`src/rtl/instruction_memory_loader.sv`:
```
// instruction_memory_loader
// Turns a valid/ready stream of 32-bit instruction words into little-endian
// single-byte writes on the write port of a byte-wide instruction memory.
// A load is bounds-checked against MEM_BYTES before any byte is written.

module instruction_memory_loader #(
  parameter int MEM_BYTES = 16
) (
  input  logic        i_clk,
  input  logic        i_reset,
  input  logic        i_start,
  input  logic [63:0] i_base_addr,
  input  logic [15:0] i_num_words,
  input  logic        i_word_valid,
  input  logic [31:0] i_word_data,
  output logic        o_word_ready,
  output logic        o_mem_we,
  output logic [63:0] o_mem_addr,
  output logic [7:0]  o_mem_wdata,
  output logic        o_busy,
  output logic        o_done,
  output logic        o_error
);

  typedef enum logic [2:0] {
    IDLE,
    CHECK,
    WAIT_WORD,
    WRITE,
    DONE
  } state_t;

  state_t      r_state;
  state_t      w_next_state;

  logic [63:0] r_addr;
  logic [15:0] r_remaining;
  logic [1:0]  r_byte_idx;
  logic [31:0] r_word;
  logic [63:0] r_last_addr;
  logic [7:0]  r_last_wdata;

  logic [81:0] w_end_addr;
  logic        w_bad_request;
  logic [7:0]  w_cur_byte;

  // The end address is formed 18 bits wider than the address so that a huge
  // base plus a huge word count cannot wrap around and pass the check.
  assign w_end_addr    = {18'd0, r_addr} + {64'd0, r_remaining, 2'b00};
  assign w_bad_request = (r_addr[1:0] != 2'b00) || (w_end_addr > 82'(MEM_BYTES));

  // Select the byte of the held word addressed by the byte counter.
  always_comb begin
    w_cur_byte = r_word[7:0];
    case (r_byte_idx)
      2'd0:    w_cur_byte = r_word[7:0];
      2'd1:    w_cur_byte = r_word[15:8];
      2'd2:    w_cur_byte = r_word[23:16];
      default: w_cur_byte = r_word[31:24];
    endcase
  end

  // State register; reset overrides every transition.
  always_ff @(posedge i_clk) begin
    if (!i_reset) begin
      r_state <= IDLE;
    end else begin
      r_state <= w_next_state;
    end
  end

  // Next-state decode.
  always_comb begin
    w_next_state = r_state;
    case (r_state)
      IDLE: begin
        if (i_start) begin
          w_next_state = CHECK;
        end
      end
      CHECK: begin
        if (w_bad_request) begin
          w_next_state = IDLE;
        end else if (r_remaining == 16'd0) begin
          w_next_state = DONE;
        end else begin
          w_next_state = WAIT_WORD;
        end
      end
      WAIT_WORD: begin
        if (i_word_valid) begin
          w_next_state = WRITE;
        end
      end
      WRITE: begin
        if (r_byte_idx == 2'd3) begin
          w_next_state = (r_remaining == 16'd1) ? DONE : WAIT_WORD;
        end
      end
      DONE: begin
        w_next_state = IDLE;
      end
      default: begin
        w_next_state = IDLE;
      end
    endcase
  end

  // Datapath: latch the request, capture words, and step address/byte counters.
  always_ff @(posedge i_clk) begin
    if (!i_reset) begin
      r_addr       <= 64'd0;
      r_remaining  <= 16'd0;
      r_byte_idx   <= 2'd0;
      r_word       <= 32'd0;
      r_last_addr  <= 64'd0;
      r_last_wdata <= 8'd0;
    end else begin
      case (r_state)
        IDLE: begin
          if (i_start) begin
            r_addr      <= i_base_addr;
            r_remaining <= i_num_words;
          end
        end
        WAIT_WORD: begin
          if (i_word_valid) begin
            r_word     <= i_word_data;
            r_byte_idx <= 2'd0;
          end
        end
        WRITE: begin
          r_last_addr  <= r_addr;
          r_last_wdata <= w_cur_byte;
          r_addr       <= r_addr + 64'd1;
          r_byte_idx   <= r_byte_idx + 2'd1;
          if (r_byte_idx == 2'd3) begin
            r_remaining <= r_remaining - 16'd1;
          end
        end
        default: begin
        end
      endcase
    end
  end

  // Moore outputs; the write port shows the live byte in WRITE and otherwise
  // holds the most recently written address/data.
  always_comb begin
    o_word_ready = 1'b0;
    o_mem_we     = 1'b0;
    o_mem_addr   = r_last_addr;
    o_mem_wdata  = r_last_wdata;
    o_busy       = (r_state != IDLE);
    o_done       = 1'b0;
    o_error      = 1'b0;
    case (r_state)
      CHECK: begin
        o_error = w_bad_request;
      end
      WAIT_WORD: begin
        o_word_ready = 1'b1;
      end
      WRITE: begin
        o_mem_we    = 1'b1;
        o_mem_addr  = r_addr;
        o_mem_wdata = w_cur_byte;
      end
      DONE: begin
        o_done = 1'b1;
      end
      default: begin
      end
    endcase
  end

endmodule

```
`config.mk`:
```
export PLATFORM = asap7
export DESIGN_NAME = instruction_memory_loader
export DESIGN_NICKNAME = d
export VERILOG_FILES = /design/src/rtl/instruction_memory_loader.sv
export SDC_FILE = /design/constraint.sdc
export NUM_CORES = 1
export LEC_CHECK = 0
export BUFFER_PORTS_ARGS = -buffer_cell BUFx2_ASAP7_75t_R
export CORE_ASPECT_RATIO = 0.6
export CORE_MARGIN = 2
export CORE_UTILIZATION = 45
export CORNER = BC
export CTS_CLUSTER_DIAMETER = 20
export CTS_CLUSTER_SIZE = 14
export DETAILED_ROUTE_END_ITERATION = 16
export PLACE_DENSITY = 0.68
export SYNTH_ARGS = -nofsm -noshare
export SYNTH_HDL_FRONTEND = slang
export SYNTH_SLANG_ARGS = --single-unit
```
`constraint.sdc`:
```
# times in ps, capacitances in fF
create_clock -name i_clk -period 810 [get_ports i_clk]
set_input_delay 40.5 -clock i_clk [delete_from_list [all_inputs] [get_ports i_clk]]
set_output_delay 40.5 -clock i_clk [all_outputs]
set_load 1 [all_outputs]
```
Word level (Yosys, flattened, before mapping)

Cells that the tools add are included.

Flip-flop bits (word level): 189
Output and inout port bits: 77
Input port bits: 116
Logic and storage cells: 57

Add/sub/neg operators: 4
Reductions and logical operators: 13
Mux-type cells: 21
Order comparisons: 1
Eq/ne operators: 11

Operator list:

| operator                                                              | count |
|---|---|
| 64-bit two-way mux                                                    | 2 |
| 64-bit one-hot mux with 2 select lines                                | 1 |
| 64-bit by 18-bit adder with 65-bit output                             | 1 |
| 65-bit by 5-bit > comparator with 1-bit output, second input constant | 1 |
| 64-bit by 1-bit adder with 64-bit output, second input constant       | 1 |
| 16-bit two-way mux                                                    | 2 |
| 16-bit one-hot mux with 2 select lines                                | 1 |
| 8-bit one-hot mux with 3 select lines                                 | 1 |
| 3-bit two-way mux                                                     | 6 |
| 16-bit by 1-bit == test with 1-bit output, second input constant      | 1 |
| 16-bit zero test                                                      | 1 |
| 16-bit by 1-bit subtractor with 16-bit output, second input constant  | 1 |
| 3-bit one-hot mux with 4 select lines                                 | 1 |
| 8-bit two-way mux                                                     | 1 |
| 3-bit by 2-bit == test with 1-bit output, second input constant       | 2 |
| 2-bit inequality test, second input constant                          | 3 |
| 2-bit AND reduction                                                   | 3 |
| 3-bit AND reduction                                                   | 2 |
| 2-bit nonzero test                                                    | 3 |
| 2-bit == test, second input constant                                  | 2 |
| 1-bit two-way mux                                                     | 4 |
| 2-bit one-hot mux with 2 select lines                                 | 1 |
| 3-bit by 1-bit == test with 1-bit output, second input constant       | 1 |
| 3-bit == test, second input constant                                  | 1 |
| 7 further kinds                                                       | 7 |

Longest topological paths before layout

Gate-level depths: netlist of run 1.

Word-level depth: 5
Gate-level depth with buffers: 13
Mapped depth without buffers: 11

Worst setup path after synthesis of run 1

No wires, ideal clock.

Path type: flip-flop to output port
From: register r_addr[6]
To: output port o_error
Data required time: 769.5 ps
Slack: 429.9 ps
Stages on the path, launching flop included: 13
Data arrival time: 339.6 ps
Buffers on the path: 1
Path through: DFFHQNx1 > BUFx2 > XNOR2x2 > OR4x1 > OA211x2 > OA21x2 > XNOR2x2 > OA211x2 > AND5x1 > AND5x1 > AND5x1 > AND4x1 > NOR3x1

Cells in the longest elaborated chain, start to end: 4

Ends and longest elaborated chain:

| item                                           | RTL line | RTL |
|---|---|---|
| from (decl)                                    | 36       | `logic [63:0] r_addr;` |
| from (signal assigned)                         | 122      | `r_addr <= i_base_addr;` |
| from (signal assigned)                         | 135      | `r_addr <= r_addr + 64'd1;` |
| 64-bit by 18-bit adder with 65-bit output      | 49       | `assign w_end_addr = {18'd0, r_addr} + {64'd0, r_remaining, 2'b00};` |
| 65-bit by 5-bit > comparator with 1-bit output | 50       | `assign w_bad_request = (r_addr[1:0] != 2'b00) \|\| (w_end_addr > 82'(MEM_BYTES));` |
| 1-bit logical OR                               | 50       |  |
| 1-bit two-way mux                              | 157      | `case (r_state)` |
| to (decl)                                      | 22       | `output logic o_error` |

Every way passes these cells.

Worst setup path in the final report of run 1

From: register r_addr[8]
To: output port o_error

Same word-level chain as after synthesis.

==> run summary, run 1 <==
The flow ran to the end, and the final reports show no timing, DRC or antenna violations. In this run the most critical hold path is launched from i_base_addr[15]. The top fanout value on the critical path is 11. The clock latency on the worst-skew pair is 65 ps.

By area the synthesized netlist is led by DFFHQNx1 30%, AND2x2 7.7%, OA21x2 7.5%. The largest vdd supply drop is 2.510 mV. The global-route wire length before repair came out at 7815 µm. The switching power of the nets is 0.3530 mW. After clock tree synthesis, the clock-pin slew on the worst setup and hold paths is 13 ps. The clock network fraction of design power is 34.1%. The largest delay contributor family on the critical path is simple AND/OR/NAND/NOR gates.

The kind of end point of the critical path is an output port. The endpoint identified for the worst register-to-register timing path is r_addr[41]. The growth of design area from synthesis to finish is 10.12%.

Summed over all layers, the global routing overflow is 0. Setup repair after global routing left no endpoint under its margin. The routed wirelength normalized by instance count came out at 2.939 µm. The fraction of power consumed by combinational cells came out at 25.9%. The max-slew violation total from the final report came out at 0. The count of distinct cell types in the synthesized netlist came out at 47.

Together, buffers and inverters on the worst path number 1. The max-capacitance violation count came out at 0. The topmost layer with routed signal wires is M6. The post-layout worst setup margin is 308.4 ps.

The total of warnings raised by yosys is 1. The synthesized area is 186.2 µm². The slowest stage of the critical path belongs to the cell DFFHQNx1. Of all cell types, the one taking the most synthesized area is DFFHQNx1. CTS saw 189 sinks. The number of cells on the worst hold path is 3. The register-to-register setup slack came out at 373 ps. The vertical die dimension is 19.76 µm. The synthesis-stage register bit count came out at 189. For this block, the routed nets add up to 5275 µm of wire. For the pin with the worst max-slew slack, the measured transition is 284.3 ps.

The number of global-route vias before repair is 13570. The largest stage delay on the critical path is 67 ps. The number of levels the H-tree was split into is 4.

The signal on the critical path passes through XOR2x2 > AND4x1 > AO211x2 > AO221x1 > AO21x1 > NAND2x1 > XNOR2x2 > AND5x1 > AND5x1 > AND4x1 > NOR3x1 > BUFx2. The number of standard-cell rows in the floorplan is 57. For this run, the leading register cell type out of synthesis is DFFHQNx1. At the worst endpoint, the arrival time is 461 ps. Entering global routing, the biggest net connects 101 pins. The HPWL after detailed placement came out at 3912 µm. The switching share of power came out at 31.73%.

The maximum count of clock buffers along a single path is 2. The worst setup path is launched from a register. The internal power of the cells totals 0.7594 mW.

Once the floorplan was initialized, standard cells occupied 46.20% of the core. Global routing used 10.24% of the available tracks across all layers. Per report_power, the sequential group accounts for 40.0% of the total. The accumulated negative setup slack came out at 0 ps. The async set-or-reset flop fraction in the synthesized netlist came out at 0%. The number of hold-slack violations in the final timing report came to 0. When the netlist entered floorplanning its net count stood at 1640.

For this block, wires on M2 add up to 2142 µm. The depth of the worst register-to-register path came out at 11. The classification of the worst-slack hold path is input pin to register. For hold timing, the worst endpoint is r_addr[15].

The number of standard cells after synthesis came out at 1524. The worst slack after detailed placement came out at 377.4 ps. TritonCTS built the clock tree. The die boundary width is 30.26 µm.

The routed length on M4 came out at 802 µm. After clock tree synthesis, the repair step resized 0 gates. Static timing analysis puts the maximum clock frequency at 1.994 GHz.

The top-area cell type share of the netlist area came out at 29.60%. At the end of routability-driven placement, the weighted congestion stood at 0.6487. The minimum period implied by the final worst setup slack is 501.6 ps. The iteration count of the initial detailed-routing pass came out at 4.

In the routed layout, each cell is associated on average with a via count of 8.596. The I/O pin total is 193. The count of unresolved DRC violations after routing came out at 0.

The static leakage is 135.2 nW. The headroom to the max-slew limit is 11.15%. The violation count after the first detailed-routing iteration came out at 598. The diode insertion count for antenna repair is 0. The final setup violation count came out at 0.

The total M3 wirelength after detailed routing came out at 2123 µm. The part of the Yosys area used for sequential elements is 29.60%. The total number of vias is 15430. The core region is 403.1 µm². For this design the ratio of total power to cell area is 5426 nW/µm². Leaving out fill and tap cells, the most frequent cell in the layout is BUFx2.

Averaged over all synthesized cells, the footprint is 0.1222 µm². The number of buffers inserted by port buffering is 192. In this run the remaining antenna-violating nets after routing total 0. The net count of the finished layout is 1755. Fill cells in the final layout number 2077. In the layout the commonest cells are 229 x BUFx2, 189 x DFFHQNx1, 164 x AND2x2, 137 x OA21x2, 88 x AO21x1. The number of clock buffers inserted by TritonCTS came out at 17.

By startpoint and endpoint, the worst setup path is classified as register to output port. The launch point of the worst reg-to-reg path is r_addr[6]. In this run the clock root is driven by a BUFx8. The part of the cycle the worst path needs is 61.92%. The worst clock skew is 8.815 ps. The required time of the critical path is 770 ps.

The die covers 597.8 µm². The fraction of layout instances using a drive strength above 1 is 46.43%. Counting buffers and inverters, the worst setup path is 12 cells deep.
## power by group through the flow
stage,logic [mW],registers (mW),clock network (mW)
floorplan,0.262,0.423,0
global placement,0.280,0.454,0
detailed placement,0.281,0.455,0
CTS,0.286,0.444,0.382
global route,0.300,0.447,0.392
finish,0.288,0.445,0.379
## per-layer routing
| metal | up-vias | GRT usage (%) |
|---|---|---|
| M1 | 5670 | - |
| M2 | 8336 | 25.37 |
| M3 | 1246 | 17.09 |
| M4 | 173 | 5.480 |
| M5 | 4 | 2.491 |
| M6 | 0 | 0 |
| M7 | - | 0.02850 |
## synthesized netlist by cell type, drive strengths merged (5+ instances only)
cell	instances
AO22	8
OR4	53
OA211	60
NOR3	6
OR2	42
AOI21	76
INV	76
NAND2	86
NOR2	68
AO21	88
OR3	53
OAI22	8
OA21	137
AO32	41
AO222	5
AND3	43
XNOR2	39
AO221	11
AOI22	6
AND5	10
AND2	166
XOR2	15
OAI21	23
DFFHQN	189
OA22	13
BUF	138
OR5	13
AND4	35
## how the worst max path moves through the flow
stage	startpoint	end	slack, ps
finish	r_addr[8]	o_error	308
global route	r_addr[8]	o_error	297
CTS	r_addr[8]	o_error	313
detailed placement	r_addr[6]	r_addr[41]	377
global placement	r_addr[6]	r_addr[41]	384
floorplan	r_addr[6]	o_error	430
## worst min-delay path, cell delays in order
cell and delay (ps):
BUFx2 10, AO32x1 13, OA21x2 16
## cells by family after synthesis
| logic type | synth area share, % |
|---|---|
| buffers and inverters | 7.470 |
| flip-flops | 29.60 |
| AO/OA/AOI/OAI | 29.25 |
| adder cells (fa/ha/maj) | 0.2819 |
| XOR/XNOR | 4.651 |
| AND/OR/NAND/NOR | 28.75 |
## cell type report
class	instances	area, µm²	area share (%)
clock buffer	18	5.380	2.624
sequential	189	55.11	26.88
multi-input combinational	1121	117.3	57.20
tap	143	4.170	2.034
timing repair buffer	234	17.20	8.390
clock inverter	14	2.552	1.244
inverter	76	3.353	1.635
## per-stage QoR
step | area (µm²) | cells | utilization [%] | total power [mW] | hold slack [ps]
floorplan | 186.2 | 1524 | - | 0.6851 | 47.41
global placement | 194.4 | 1726 | 48.24 | 0.7340 | 46.39
detailed placement | 194.4 | 1726 | 48.24 | 0.7359 | 46.44
CTS | 205.1 | 1795 | 50.87 | 1.112 | 0.1806
global route | 205.1 | 1795 | 50.87 | 1.139 | 0.8059
finish | 205.1 | 1795 | 50.87 | 1.113 | 2.490
## state kept, by name (all words and copies together) (netlist names)
register / count
r_addr: 64
r_byte_idx: 2
r_word: 32
r_last_addr: 64
r_last_wdata: 8
r_remaining: 16
r_state: 3
## timing repair
item	4_1_cts	5_1_grt
endpoints found under the hold margin	37	0
endpoints found under the setup margin	0	0
hold buffers	37	0
setup buffers	0	0
Power figures use the tool's default switching activity.
==> run 2, diff against run 1 <==
Settings changed: PLACE_DENSITY 0.68 to 0.71.
Clock period 810 ps to 440 ps, I/O delays scaled along.
==> run summary, run 2 (synthesis gave the netlist of run 1 again) <==
Result of the run: finished, violations left (was finished clean). The final reports fail on slew limit, setup timing. The number of global-route vias before repair came to 14880 (was 13570). The CTS tree is built (unchanged). The iteration count of the initial detailed-routing pass came out at 4 (unchanged).

The total area of sequential cells came out at 55.71 µm² (was 55.11 µm²). The number of levels the H-tree was split into came out at 4 (unchanged). The worst slack after detailed placement came to 37.24 ps (was 377.4 ps). The placed instance count came to 1757 (was 1726). The max-slew violation total from the final report is 18 (was 0). The I/O pin total came out at 193 (unchanged).

The final weighted congestion of routability-driven global placement came out at 0.6832 (was 0.6487). The die boundary width came out at 30.26 µm (unchanged). The area used by multi-input combinational logic came out at 117.8 µm² (was 117.3 µm²). The fraction of power consumed by sequential logic came out at 36.9% (was 40.0%).

The diode insertion count for antenna repair came out at 0 (unchanged). The post-layout worst setup margin is -0.5322 ps (was 308.4 ps). The layout filler cell count came out at 1997 (was 2077). The floorplan die area was 597.8 µm² (unchanged). The global-route wire length before repair was 8581 µm (was 7815 µm). The accumulated negative setup slack is -0.5322 ps (was 0 ps). The area of the placeable core is 403.1 µm² (unchanged).

The fraction of power consumed by combinational cells came out at 30.2% (was 25.9%). Unrepaired setup endpoints after global routing: true (was false). The final critical path takes up 100.1% of the cycle.

The HPWL after detailed placement is 4294 µm (was 3912 µm). The number of hold-slack violations in the final timing report was 0 (unchanged). The final non-filler cell total is 2078 (was 1795). The final setup violation count came out at 1 (was 0). The number of standard-cell rows in the floorplan is 57 (unchanged).

The kind of critical path was register to output port (unchanged). The final global-route overflow total was 0 (unchanged). The combined global-route utilization of all metal layers is 11.34% (was 10.24%). The classification of the worst-slack hold path is input pin to register (unchanged). The number of nets with antenna violations after routing was 0 (unchanged).

The total number of vias was 17330 (was 15430). The clock slew seen by the registers of the worst setup and hold paths came to 17 ps (was 13 ps). The maximum count of clock buffers along a single path came out at 2 (unchanged). The clock latency on the worst-skew pair is 64 ps (was 65 ps). The launching element type of the critical path was a register (unchanged).

The transition time of the tightest slew-check pin is 323.5 ps (was 284.3 ps). The net count of the finished layout came to 2038 (was 1755). The count of unresolved DRC violations after routing was 0 (unchanged). The fraction of layout instances using a drive strength above 1 was 56.90% (was 46.43%). The ratio of total power to cell area came out at 9409 nW/µm² (was 5426 nW/µm²). The kind of end point of the critical path is an output port (unchanged). The number of clock buffers inserted by TritonCTS came out at 17 (unchanged). The violation count after the first detailed-routing iteration came out at 525 (was 598).

The static leakage is 161.8 nW (was 135.2 nW). The clock network fraction of design power came to 32.8% (was 34.1%). Regs by FF count: r_addr (64), r_last_addr (64), r_word (32) (unchanged). The via count normalized by instance count came to 8.337 (was 8.596). The endpoint arrival time on the critical path is 419 ps (was 461 ps). The max-capacitance violation count came out at 0 (unchanged).

The switching power of the nets came out at 0.6771 mW (was 0.3530 mW). The buffer type at the clock tree root was BUFx8 (unchanged). The largest vdd supply drop is 4.711 mV (was 2.510 mV). The top fanout value on the critical path was 3 (was 11). The internal power contribution came out at 1.480 mW (was 0.7594 mW). The routed wirelength normalized by instance count came to 2.848 µm (was 2.939 µm). The number of clock sinks is 189 (unchanged). The switching share of power came out at 31.39% (was 31.73%). The vertical die dimension is 19.76 µm (unchanged).

The fmax is 2.270 GHz. The most frequent standard cell in the layout excluding fill and tap cells is BUFx2 (unchanged). Commonest non-fill, non-tap cells in the layout: 381 x BUFx2, 163 x AND2x2, 148 x DFFHQNx1, 137 x OA21x2, 127 x BUFx3 (was 229 x BUFx2, 189 x DFFHQNx1, 164 x AND2x2, 137 x OA21x2, 88 x AO21x1). The initial core utilization is 46.20% (unchanged).

The growth of design area from synthesis to finish came to 23.13% (was 10.12%). The pin count of the biggest net entering global routing was 88 (was 101). The required time of the critical path came out at 418 ps (was 770 ps).

The core utilization of the finished layout is 56.88% (was 50.87%). The total wire length after detailed routing came out at 5918 µm (was 5275 µm). The worst clock skew came out at 6.320 ps (was 8.815 ps).

The minimum period implied by the final worst setup slack came out at 440.5 ps. The headroom to the max-slew limit is -1.086% (was 11.15%). The number of buffers inserted by port buffering is 192 (unchanged).
## run 2: cell count changes in the layout (fill, tap and decap cells not counted), sizes merged
cell | before | now
INV | 85 | 83
BUF | 252 | 537
## run 2: worst max-delay path, stage by stage (launching register included)
cell and delay [ps]:
DFFHQNx1 46, OR3x1 29, OR5x1 40, OR3x1 29, NOR2x1 13, OA21x2 17, AND5x1 28, AND5x1 30
AND5x1 30, AND5x2 33, AND4x1 27, NOR3x1 13, BUFx3 16
## run 2: through the flow
step / power (mW) / instance area (µm²) / hold WS, ps
global route: 2.202 / 229.3 / 0.08508
global placement: 1.367 / 197.2 / 44.42
CTS: 2.135 / 225.8 / 0.07936
floorplan: 1.261 / 186.2 / 29.85
detailed placement: 1.370 / 197.2 / 44.56
finish: 2.157 / 229.3 / 1.075
## run 2: worst paths after layout
check                                     start               to  slack, ps  cells past startpoint
worst min register to register  r_last_addr[50]  r_last_addr[50]         47                      2
worst max-delay path                 r_addr[50]          o_error       -0.5                     12
worst min-delay path            i_base_addr[35]       r_addr[35]          1                      4
worst max register to register        r_addr[9]       r_addr[49]         31                     13
## run 2: cell type report
cell class / instances / area share, %
Sequential cell: 189 / 24.30
Timing Repair Buffer: 517 / 17.52
Clock inverter: 12 / 1.068
Inverter: 76 / 1.463
Tap cell: 143 / 1.819
Clock buffer: 20 / 2.467
Multi-Input combinational cell: 1121 / 51.36
## run 2: what timing repair did
item                                    in CTS  in global routing
resized for setup                           50                  9
endpoints found under the hold margin      107                  9
hold buffers                               182                  9
pin swaps                                   28                 31
endpoints found under the setup margin       1                  1
cloned                                       0                  0
setup buffers                               72                 26
## run 2: routing by layer
metal  share of wire, %  wire (µm)  track usage (%)
M6                  1.2         72           0.8923
M2                   34       2035            26.65
M5                  4.8        282            2.946
M3                   40       2382            18.96
M4                   19       1145            6.897
M7                    0          0                0
## run 2: power by group through the flow
stage / registers, mW / clock network, mW / logic [mW]
final: 0.797 / 0.708 / 0.652
after global routing: 0.798 / 0.732 / 0.672
after CTS: 0.796 / 0.712 / 0.627
after detailed placement: 0.823 / 0 / 0.546
after global placement: 0.822 / 0 / 0.545
after floorplan: 0.778 / 0 / 0.483
==> run 3, diff against run 2 <==
Settings changed: ABC_AREA from default to 1, PLACE_DENSITY 0.71 to 0.7.
==> run summary, run 3 <==
The layout filler cell count came to 2427 (was 1997). The fmax is 2.357 GHz (was 2.270 GHz). The hold-critical path endpoint is r_addr[13] (was r_addr[35]). The CTS tree was built (unchanged). The startpoint of the lowest-slack hold path is i_base_addr[13] (was i_base_addr[35]). Leading cell types by total area after synthesis: DFFHQNx1 26%, NAND2x1 7.2%, NOR2x1 6.8% (was DFFHQNx1 30%, AND2x2 7.7%, OA21x2 7.5%). The HPWL after detailed placement is 4604 µm (was 4294 µm). The pin count of the biggest net entering global routing came out at 148 (was 88).

The adder-cell area share of the yosys netlist is 0% (was 0.2819%). The number of clock buffers inserted by TritonCTS is 17 (unchanged). The synthesized area came to 212.1 µm² (was 186.2 µm²).

The largest vdd supply drop came out at 8.480 mV (was 4.711 mV). The post-layout worst setup margin came out at 15.78 ps (was -0.5322 ps). The combinational family with the most area after synthesis is simple AND/OR/NAND/NOR gates (was compound AO/OA/AOI/OAI gates). The count of distinct cell types in the synthesized netlist came to 41 (was 47). The ratio of total power to cell area came to 17480 nW/µm² (was 9409 nW/µm²). The synthesis-stage register bit count came out at 189 (unchanged). Result of the run: finished clean (was finished, violations left). Regs by FF count: r_addr (64), r_last_addr (64), r_word (32) (unchanged). The fraction of layout instances using a drive strength above 1 is 39.77% (was 56.90%). The area of the placeable core came out at 460.7 µm² (was 403.1 µm²).

The final weighted congestion of routability-driven global placement is 0.6530 (was 0.6832). The routed wirelength normalized by instance count is 2.593 µm (was 2.848 µm). The number of cells on the worst hold path is 4 (unchanged). The kind of critical path is register to output port (unchanged). The max-slew violation total from the final report is 0 (was 18).

The I/O pin total came out at 193 (unchanged). The number of levels the H-tree was split into is 4 (unchanged). The part of the cycle the worst path needs is 96.41% (was 100.1%). The number of standard cells after synthesis is 1850 (was 1524). The total area of sequential cells came to 55.11 µm² (was 55.71 µm²). The maximum count of clock buffers along a single path is 2 (unchanged). The capture point of the worst reg-to-reg path is r_addr[24] (was r_addr[49]). The hold buffer count at cts was 225 (was 182). The net count of the finished layout is 2283 (was 2038). The register-to-register setup slack is 80 ps (was 31 ps).

The endpoint arrival time on the critical path came out at 402 ps (was 419 ps). The accumulated negative setup slack came to 0 ps (was -0.5322 ps). The diode insertion count for antenna repair came out at 0 (unchanged). The count of unresolved DRC violations after routing is 0 (unchanged).

The largest area contributor in the netlist was DFFHQNx1 (unchanged). The simple-gate share of the synthesized area was 32.50% (was 28.75%). The clock slew seen by the registers of the worst setup and hold paths is 14 ps (was 17 ps).

The total wire length after detailed routing came out at 6050 µm (was 5918 µm). The floorplan die area is 666.7 µm² (was 597.8 µm²). The number of standard-cell rows in the floorplan is 61 (was 57). The part of the Yosys area used for sequential elements came out at 25.98% (was 29.60%). The top fanout value on the critical path is 61 (was 3). The core utilization of the finished layout is 53.69% (was 56.88%).

The initial core utilization came to 46.04% (was 46.20%). The final setup violation count is 0 (was 1). The vertical die dimension came to 20.82 µm (was 19.76 µm).

The transition time of the tightest slew-check pin is 250.1 ps (was 323.5 ps). The buffer type at the clock tree root is BUFx8 (unchanged). The number of global-route vias before repair was 16300 (was 14880). The top-area cell type share of the netlist area came out at 25.98% (was 29.60%).

The via count normalized by instance count is 7.703 (was 8.337). The iteration count of the initial detailed-routing pass is 4 (unchanged). The max-capacitance violation count is 0 (unchanged). The launching element type of the critical path is a register (unchanged). The minimum period implied by the final worst setup slack came to 424.2 ps (was 440.5 ps).

The total number of vias came out at 17970 (was 17330). The growth of design area from synthesis to finish was 16.62% (was 23.13%). The die boundary width is 32.03 µm (was 30.26 µm). The static leakage is 156.7 nW (was 161.8 nW). The combined global-route utilization of all metal layers came out at 10.69% (was 11.34%). The violation count after the first detailed-routing iteration is 340 (was 525).

The classification of the worst-slack hold path was input pin to register (unchanged). The clock latency on the worst-skew pair is 65 ps (was 64 ps). The number of setup buffers added after CTS was 0 (was 72). The global-route wire length before repair came out at 9061 µm (was 8581 µm). The final global-route overflow total came out at 0 (unchanged).

The most frequent standard cell in the layout excluding fill and tap cells was BUFx2 (unchanged). The launch point of the worst reg-to-reg path is r_state[0] (was r_addr[9]). Unrepaired setup endpoints after global routing: false (was true).

The area fraction in compound gates after synthesis is 27.17% (was 29.25%). Synth cell count leaders: 205 x INVx1, 189 x DFFHQNx1, 175 x NAND2x1, 165 x NOR2x1, 137 x AO21x1 (was 189 x DFFHQNx1, 164 x AND2x2, 137 x OA21x2, 127 x BUFx2, 88 x AO21x1). Commonest non-fill, non-tap cells in the layout: 420 x BUFx2, 204 x INVx1, 189 x DFFHQNx1, 174 x NAND2x1, 165 x NOR2x1 (was 381 x BUFx2, 163 x AND2x2, 148 x DFFHQNx1, 137 x OA21x2, 127 x BUFx3). The depth of the worst register-to-register path came out at 8 (was 13). The number of nets with antenna violations after routing was 0 (unchanged). The headroom to the max-slew limit was 21.86% (was -1.086%).

The total of warnings raised by yosys is 1 (unchanged). The net count after synthesis came out at 1966 (was 1640). The kind of end point of the critical path is an output port (unchanged).

The fraction of synthesized cell area in xor and xnor cells came out at 4.791% (was 4.651%). The total of cells resized after clock tree synthesis came out at 0 (was 50). The async set-or-reset flop fraction in the synthesized netlist came out at 0% (unchanged). The average footprint of a synthesized cell came out at 0.1147 µm² (was 0.1222 µm²).

The required time of the critical path came to 418 ps (about the same). The most used flip-flop cell after synthesis is DFFHQNx1 (unchanged). The worst clock skew is 6.666 ps (was 6.320 ps). The leading cell type by number of instances after synthesis is INVx1 (was DFFHQNx1).

The worst slack after detailed placement is 92.49 ps (was 37.24 ps). The number of clock sinks came out at 189 (unchanged). The number of buffers inserted by port buffering is 192 (unchanged). The area used by multi-input combinational logic came out at 136.9 µm² (was 117.8 µm²). The number of hold-slack violations in the final timing report is 0 (unchanged).
-- run 3: stage by stage --
step | hold slack (ps) | power, mW | cell area [µm²] | cells
final | 2.031 | 4.325 | 247.4 | 2333
after global routing | 0.4705 | 4.442 | 247.4 | 2333
after CTS | 0.08883 | 4.299 | 247.1 | 2330
after detailed placement | 39.67 | 3.455 | 220.9 | 2073
after global placement | 39.37 | 3.438 | 220.9 | 2073
after floorplan | 24.63 | 3.232 | 212.1 | 1850
-- run 3: layer usage --
metal	track usage [%]	routed length [µm]
M2	25.90	2388
M3	18.97	2561
M4	5.086	864
M5	2.455	222
M6	0	14
M7	0	0
-- run 3: logic make-up (layout without fill, tap and decap cells) --
group,after synthesis,in the layout
buffers and inverters,342,672
AND/OR/NAND/NOR,730,730
XOR/XNOR,63,63
flip-flops,189,189
AO/OA/AOI/OAI,526,526
-- run 3: worst max path at each step --
| stage | startpoint | to | cells after the start |
|---|---|---|---|
| after floorplan | r_addr[1] | r_addr[44] | 16 |
| after global placement | r_addr[13] | o_error | 15 |
| after global routing | r_state[0] | o_mem_addr[41] | 7 |
| final | r_state[0] | o_mem_addr[34] | 7 |
| after detailed placement | r_addr[13] | o_error | 16 |
| after CTS | r_addr[13] | o_error | 16 |
-- run 3: power by group --
| part | internal, mW | total (mW) | switching [mW] |
|---|---|---|---|
| Combinational | 1.03 | 2.19 | 1.16 |
| Sequential | 0.987 | 1.35 | 0.362 |
| Clock | 0.444 | 0.789 | 0.345 |
-- run 3: worst max-delay path: stages (launching register included) --
cell	delay, ps
DFFHQNx1	41
BUFx3	26
INVx1	18
AND3x4	51
INVx3	58
BUFx6f	46
AOI21x1	20
BUFx2	17
-- run 3: layout make-up --
| class | count | share of cell area, % |
|---|---|---|
| Sequential cell | 189 | 22.28 |
| Timing Repair Buffer | 432 | 12.90 |
| Clock inverter | 13 | 1.468 |
| Multi-Input combinational cell | 1319 | 55.34 |
| Clock buffer | 19 | 2.499 |
| Inverter | 208 | 3.713 |
| Tap cell | 153 | 1.804 |
